--- config.mk ---
export PLATFORM = asap7
export DESIGN_NAME = io_tx_buffer
export DESIGN_NICKNAME = d
export VERILOG_FILES = /design/src/rtl/io_tx_buffer.sv
export SDC_FILE = /design/constraint.sdc
export NUM_CORES = 1
export LEC_CHECK = 0
export BUFFER_PORTS_ARGS = -buffer_cell BUFx4_ASAP7_75t_R
export CORE_UTILIZATION = 64
export CORNER = BC
export CTS_BUF_LIST = BUFx8_ASAP7_75t_R
export DETAILED_ROUTE_END_ITERATION = 7
export PLACE_DENSITY = 0.84
export SLEW_MARGIN = 20
export SYNTH_ARGS = -nofsm -noshare
export SYNTH_HDL_FRONTEND = slang
export SYNTH_SLANG_ARGS = --single-unit
--- constraint.sdc ---
# times in ps, capacitances in fF
create_clock -name clk -period 450 [get_ports clk]
set_input_delay 45 -clock clk [delete_from_list [all_inputs] [get_ports clk]]
set_output_delay 45 -clock clk [all_outputs]
set_load 0.5 [all_outputs]
--- src/rtl/io_tx_buffer.sv ---
`default_nettype none
// +--------------------------------------------------------------------------+
// | Module      : io_tx_buffer                                               |
// | Description : Transmit buffer between the core output instruction and    |
// |               the io_controller out_req/out_data/out_busy port. Holds    |
// |               up to 2**DEPTH_LOG2 entries; each entry is one byte or one |
// |               word, and a word leaves as four bytes, LSB first.          |
// | Revision    : 1.0 - initial release                                      |
// +--------------------------------------------------------------------------+
module io_tx_buffer #(
    parameter int DEPTH_LOG2 = 4,
    parameter int WORD_W     = 32
) (
    input  logic                  clk,
    input  logic                  rstn,
    input  logic                  push_req,
    input  logic [WORD_W-1:0]     push_data,
    input  logic                  push_word,
    output logic                  push_busy,
    output logic                  overflow,
    output logic                  out_req,
    output logic [WORD_W-1:0]     out_data,
    input  logic                  out_busy,
    output logic [DEPTH_LOG2:0]   fifo_count
);

    localparam int                  c_DEPTH   = 2**DEPTH_LOG2;
    localparam logic [DEPTH_LOG2:0] c_FULL    = (DEPTH_LOG2+1)'(c_DEPTH);

    localparam logic [1:0]          c_ST_IDLE = 2'd0;
    localparam logic [1:0]          c_ST_SEND = 2'd1;
    localparam logic [1:0]          c_ST_GAP  = 2'd2;

    // Entry layout: {mode, data}; mode=1 means all four bytes are sent.
    logic [WORD_W:0]           r_mem [c_DEPTH];
    logic [DEPTH_LOG2-1:0]     r_wr_ptr;
    logic [DEPTH_LOG2-1:0]     r_rd_ptr;
    logic [DEPTH_LOG2:0]       r_count;
    logic [1:0]                r_byte_idx;
    logic [1:0]                r_state;
    logic [1:0]                w_state_nxt;
    logic                      r_overflow;

    logic                      w_full;
    logic                      w_push;
    logic                      w_hs;
    logic                      w_last;
    logic                      w_pop;
    logic [WORD_W:0]           w_entry;
    logic [7:0]                w_byte;

    assign w_full  = (r_count == c_FULL);
    // A full buffer refuses a push even when a pop lands in the same cycle.
    assign w_push  = push_req && !w_full;
    assign w_entry = r_mem[r_rd_ptr];
    // Handshake: in SEND out_req is exactly !out_busy, so this is out_req && !out_busy.
    assign w_hs    = (r_state == c_ST_SEND) && !out_busy;
    assign w_last  = !w_entry[WORD_W] || (r_byte_idx == 2'd3);
    assign w_pop   = w_hs && w_last;

    assign push_busy  = w_full;
    assign overflow   = r_overflow;
    assign fifo_count = r_count;
    assign out_req    = w_hs;
    assign out_data   = (r_state == c_ST_SEND) ? {{(WORD_W-8){1'b0}}, w_byte} : '0;

    // Select the byte of the head entry currently being offered.
    always_comb begin
        w_byte = w_entry[7:0];
        case (r_byte_idx)
            2'd1:    w_byte = w_entry[15:8];
            2'd2:    w_byte = w_entry[23:16];
            2'd3:    w_byte = w_entry[31:24];
            default: w_byte = w_entry[7:0];
        endcase
    end

    // Entry storage; contents need no reset because count gates every read.
    always_ff @(posedge clk) begin
        if (w_push) begin
            r_mem[r_wr_ptr] <= {push_word, push_data};
        end
    end

    // Write/read pointers, entry count and sticky overflow flag.
    always_ff @(posedge clk or negedge rstn) begin
        if (!rstn) begin
            r_wr_ptr   <= '0;
            r_rd_ptr   <= '0;
            r_count    <= '0;
            r_overflow <= 1'b0;
        end else begin
            if (w_push) begin
                r_wr_ptr <= r_wr_ptr + 1'b1;
            end
            if (w_pop) begin
                r_rd_ptr <= r_rd_ptr + 1'b1;
            end
            if (push_req && w_full) begin
                r_overflow <= 1'b1;
            end
            case ({w_push, w_pop})
                2'b10:   r_count <= r_count + 1'b1;
                2'b01:   r_count <= r_count - 1'b1;
                default: r_count <= r_count;
            endcase
        end
    end

    // Byte index within a word entry; returns to 0 once the entry pops.
    always_ff @(posedge clk or negedge rstn) begin
        if (!rstn) begin
            r_byte_idx <= 2'd0;
        end else if (w_hs) begin
            r_byte_idx <= w_last ? 2'd0 : r_byte_idx + 2'd1;
        end
    end

    // Output state register.
    always_ff @(posedge clk or negedge rstn) begin
        if (!rstn) begin
            r_state <= c_ST_IDLE;
        end else begin
            r_state <= w_state_nxt;
        end
    end

    // Next state: GAP waits for out_busy so one accept never sees two requests.
    always_comb begin
        w_state_nxt = r_state;
        case (r_state)
            c_ST_IDLE: if (r_count != '0) w_state_nxt = c_ST_SEND;
            c_ST_SEND: if (w_hs)          w_state_nxt = c_ST_GAP;
            c_ST_GAP:  if (out_busy)      w_state_nxt = c_ST_IDLE;
            default:                      w_state_nxt = c_ST_IDLE;
        endcase
    end

endmodule
`default_nettype wire

==> metrics.txt <==
CP Class register to primary output; DR vias 25.0k; vias in the first global route 22.8k; DR WL/cell 2.54 um; Worst VDD drop 12.2 mV; # diodes 0; Synth area leaders DFFHQNx1 41%, AO21x1 15%, NOR2x1 11%; clk sinks 546; status complete, but fails checks; I/O Pins 77; Final period util 1.04; post-synth top area cell DFFHQNx1; max cap viols 0; syn avg cell area 0.128 sq um; Iteration-0 DRC Markers 679; Req. time, crit path 405 ps; Yosys reg bits 546; Crit path largest cell delay 51 ps; RSZ-0062 raised after global routing yes; Post-layout nets 2,868; crit-path leading delay family compound AO/OA/AOI/OAI gates; M4 wire length 982 um; CP Launch Type register; DR DRC count 0; CTS Buf Count 60; vias per cell 8.21; slowest cell on the critical path BUFx10; Worst Path Buf+Inv 3; Lkg Pwr 0.230 uW; Distinct cells, synth 44; CORE AREA 579 sq um; post-synthesis sequential area ratio 0.431; Setup TNS -110 ps; CP max FO 84; Final Wtd Congestion 0.581; Tmin final 470 ps; die span in y 26.1 um; Fin Clk Skew 6.66 ps; share of layout cells above drive strength 1 0.236; fin. max-slew vios 0; Global Route Usage Sum 0.135; Die Area 683 sq um; port bufs 52; M2 wire length 2710 um; endpoints failing setup 7; YS warnings 1; global-route wire length before repair 12,000 um; Mapped Cells 2,910; CTS tree done; failing checks setup timing; H-tree depth 2; total power 11,000 uW; R2R Setup Slk 72 ps; PD cells 28,800 mW/mm^2; pin count of the biggest net entering global routing 91; grt total ovfl 0; DR WL M3 3870 um; row cnt 89; Die W 26.1 um; share of the synthesized area in the top cell type 0.413; CP endpoint kind primary output; Area Overhead vs Synth 2.78%; FMAX 2.13 GHz; Setup WS post-layout -20.0 ps; Hold WC Path Type input pin to register; Worst Tran Pin Value 205 ps; DRT Pass-1 Iters 4; routed wire length 7760 um; CTS Root Cell BUFx8; final hold violation count 0; mapped cell area 373 sq um; Setup Fix Bufs, Post-CTS 0; post-route ant nets 0; clock latency on the worst-skew pair 71 ps; CP Cell Sequence BUFx6f, BUFx10, AND2x2, AO21x1, OA21x2, OAI21x1, OA21x2, AO21x1, AO222x2, BUFx4; clock transition at the registers of the reported paths 12 ps; DPL Wire Length 4470 um; signal arrival time at the worst endpoint 425 ps; Starting Density 0.644; Slew headroom 0.358; Max Root-Sink Buffers 3
-- repair_timing --
action,in CTS,in global routing
hold buffers,4,1
gates resized for setup,0,7
endpoints found under the setup margin,0,8
hold endpoints to repair,21,1
-- flip-flops by register name, indices dropped and copies added, names as in the netlist --
register,count
r_wr_ptr,4
r_state,2
r_rd_ptr,4
r_byte_idx,2
overflow,1
fifo_count,5
r_mem,528
-- synth_stat cells (all sizes together) --
cell and count:
AO21 661, DFFHQN 528, NOR2 470, BUF 285, AND2 196, NAND2 154, OA21 154, INV 113
OA211 103, OAI21 102, AND4 38, OR3 30, DFFASRHQN 18, OR4 11, AND3 10, XNOR2 9
AO222 8, AOI22 3, AND5 2, AOI21 2, AOI221 2, FA 2, OR5 2, AO22 1
AO32 1, AOI211 1, OAI22 1, OR2 1, TIEHI 1, TIELO 1
-- area by class of cell --
type	count	area (sq um)
clock buffer	85	14.9
multi-input combinational	1964	184
tie	42	1.84
tap	178	5.19
inverter	113	5.03
clock inverter	19	0.889
sequential	546	161
timing repair buffer	102	10.9
fill	2820	195
-- worst paths after layout --
check / start / endpoint / cells after the start
min in group asynchronous: rstn / fifo_count[4] / 3
hold reg to reg: fifo_count[0] / fifo_count[0] / 1
setup / recovery: r_rd_ptr[0] / out_data[6] / 10
hold / removal: push_data[7] / r_mem[0][7] / 2
setup reg to reg: r_rd_ptr[0] / fifo_count[3] / 14
max in group asynchronous: rstn / r_wr_ptr[1] / 3
-- worst reg2reg max path: cells and delay by family, from the launching register on --
family	cells	stage delay (ps)
AOI/OAI and AO/OA	5	118
adders and majority gates	2	50
and+or+nand+nor	2	72
xor gates and xnor gates	1	9
DFF	1	50
buffers and inverters	4	65
-- placed cells by master (no fill, tap or decap), types with 4 or more instances in the layout --
| cell | count |
|---|---|
| BUFx6f | 17 |
| AND4x1 | 32 |
| AO222x2 | 8 |
| AND4x2 | 6 |
| XNOR2x2 | 5 |
| OA211x2 | 103 |
| BUFx4 | 52 |
| AND3x1 | 8 |
| NAND2x1 | 153 |
| TIELOx1 | 24 |
| INVx1 | 125 |
| OR4x1 | 11 |
| AND2x2 | 195 |
| XNOR2x1 | 4 |
| OA21x2 | 154 |
| BUFx3 | 25 |
| OAI21x1 | 102 |
| DFFASRHQNx1 | 18 |
| INVx2 | 4 |
| OR3x1 | 29 |
| BUFx8 | 85 |
| TIEHIx1 | 18 |
| BUFx2 | 5 |
| AO21x1 | 660 |
| DFFHQNx1 | 528 |
| NOR2x1 | 468 |
-- metrics by stage --
step / setup slack (ps) / instance area, sq um / hold slack, ps / utilization / cells
6_report: -20.0 / 383 / 3.53 / 0.662 / 3049
3_5_place_dp: 86.0 / 367 / 41.8 / 0.634 / 2940
3_3_place_gp: 88.0 / 367 / 41.4 / 0.634 / 2940
2_1_floorplan: 123 / 375 / 28.1 / - / 2950
4_1_cts: 14.0 / 383 / 0.676 / 0.662 / 3048
5_1_grt: -5.98 / 383 / 0.224 / 0.662 / 3049
-- kinds of logic after synthesis --
kind of cell    after synthesis  synth area share
xor+xnor                      9           0.00403
fa+ha+maj                     2           0.00109
compound gates             1039             0.270
buf+inv                     398            0.0768
flops                       546             0.431
other cells                   2          0.000235
simple gates                914             0.217
-- report_power, final --
| group | leakage, uW | internal (uW) | switching [uW] | total (uW) |
|---|---|---|---|---|
| Sequential | 0.0820 | 3630 | 747 | 4380 |
| Combinational | 0.135 | 2830 | 2330 | 5160 |
| Clock | 0.0133 | 856 | 645 | 1500 |
-- metal layers --
layer / track usage / part of all wire / vias up
M1: - / - / 9483
M2: 0.318 / 0.35 / 13600
M3: 0.286 / 0.50 / 1747
M4: 0.0291 / 0.13 / 169
M5: 0.0252 / 0.024 / 2
M6: 0 / 0.00026 / 0
M7: 0 / 0 / -
Note: power is estimated with default switching activity, not from simulation.
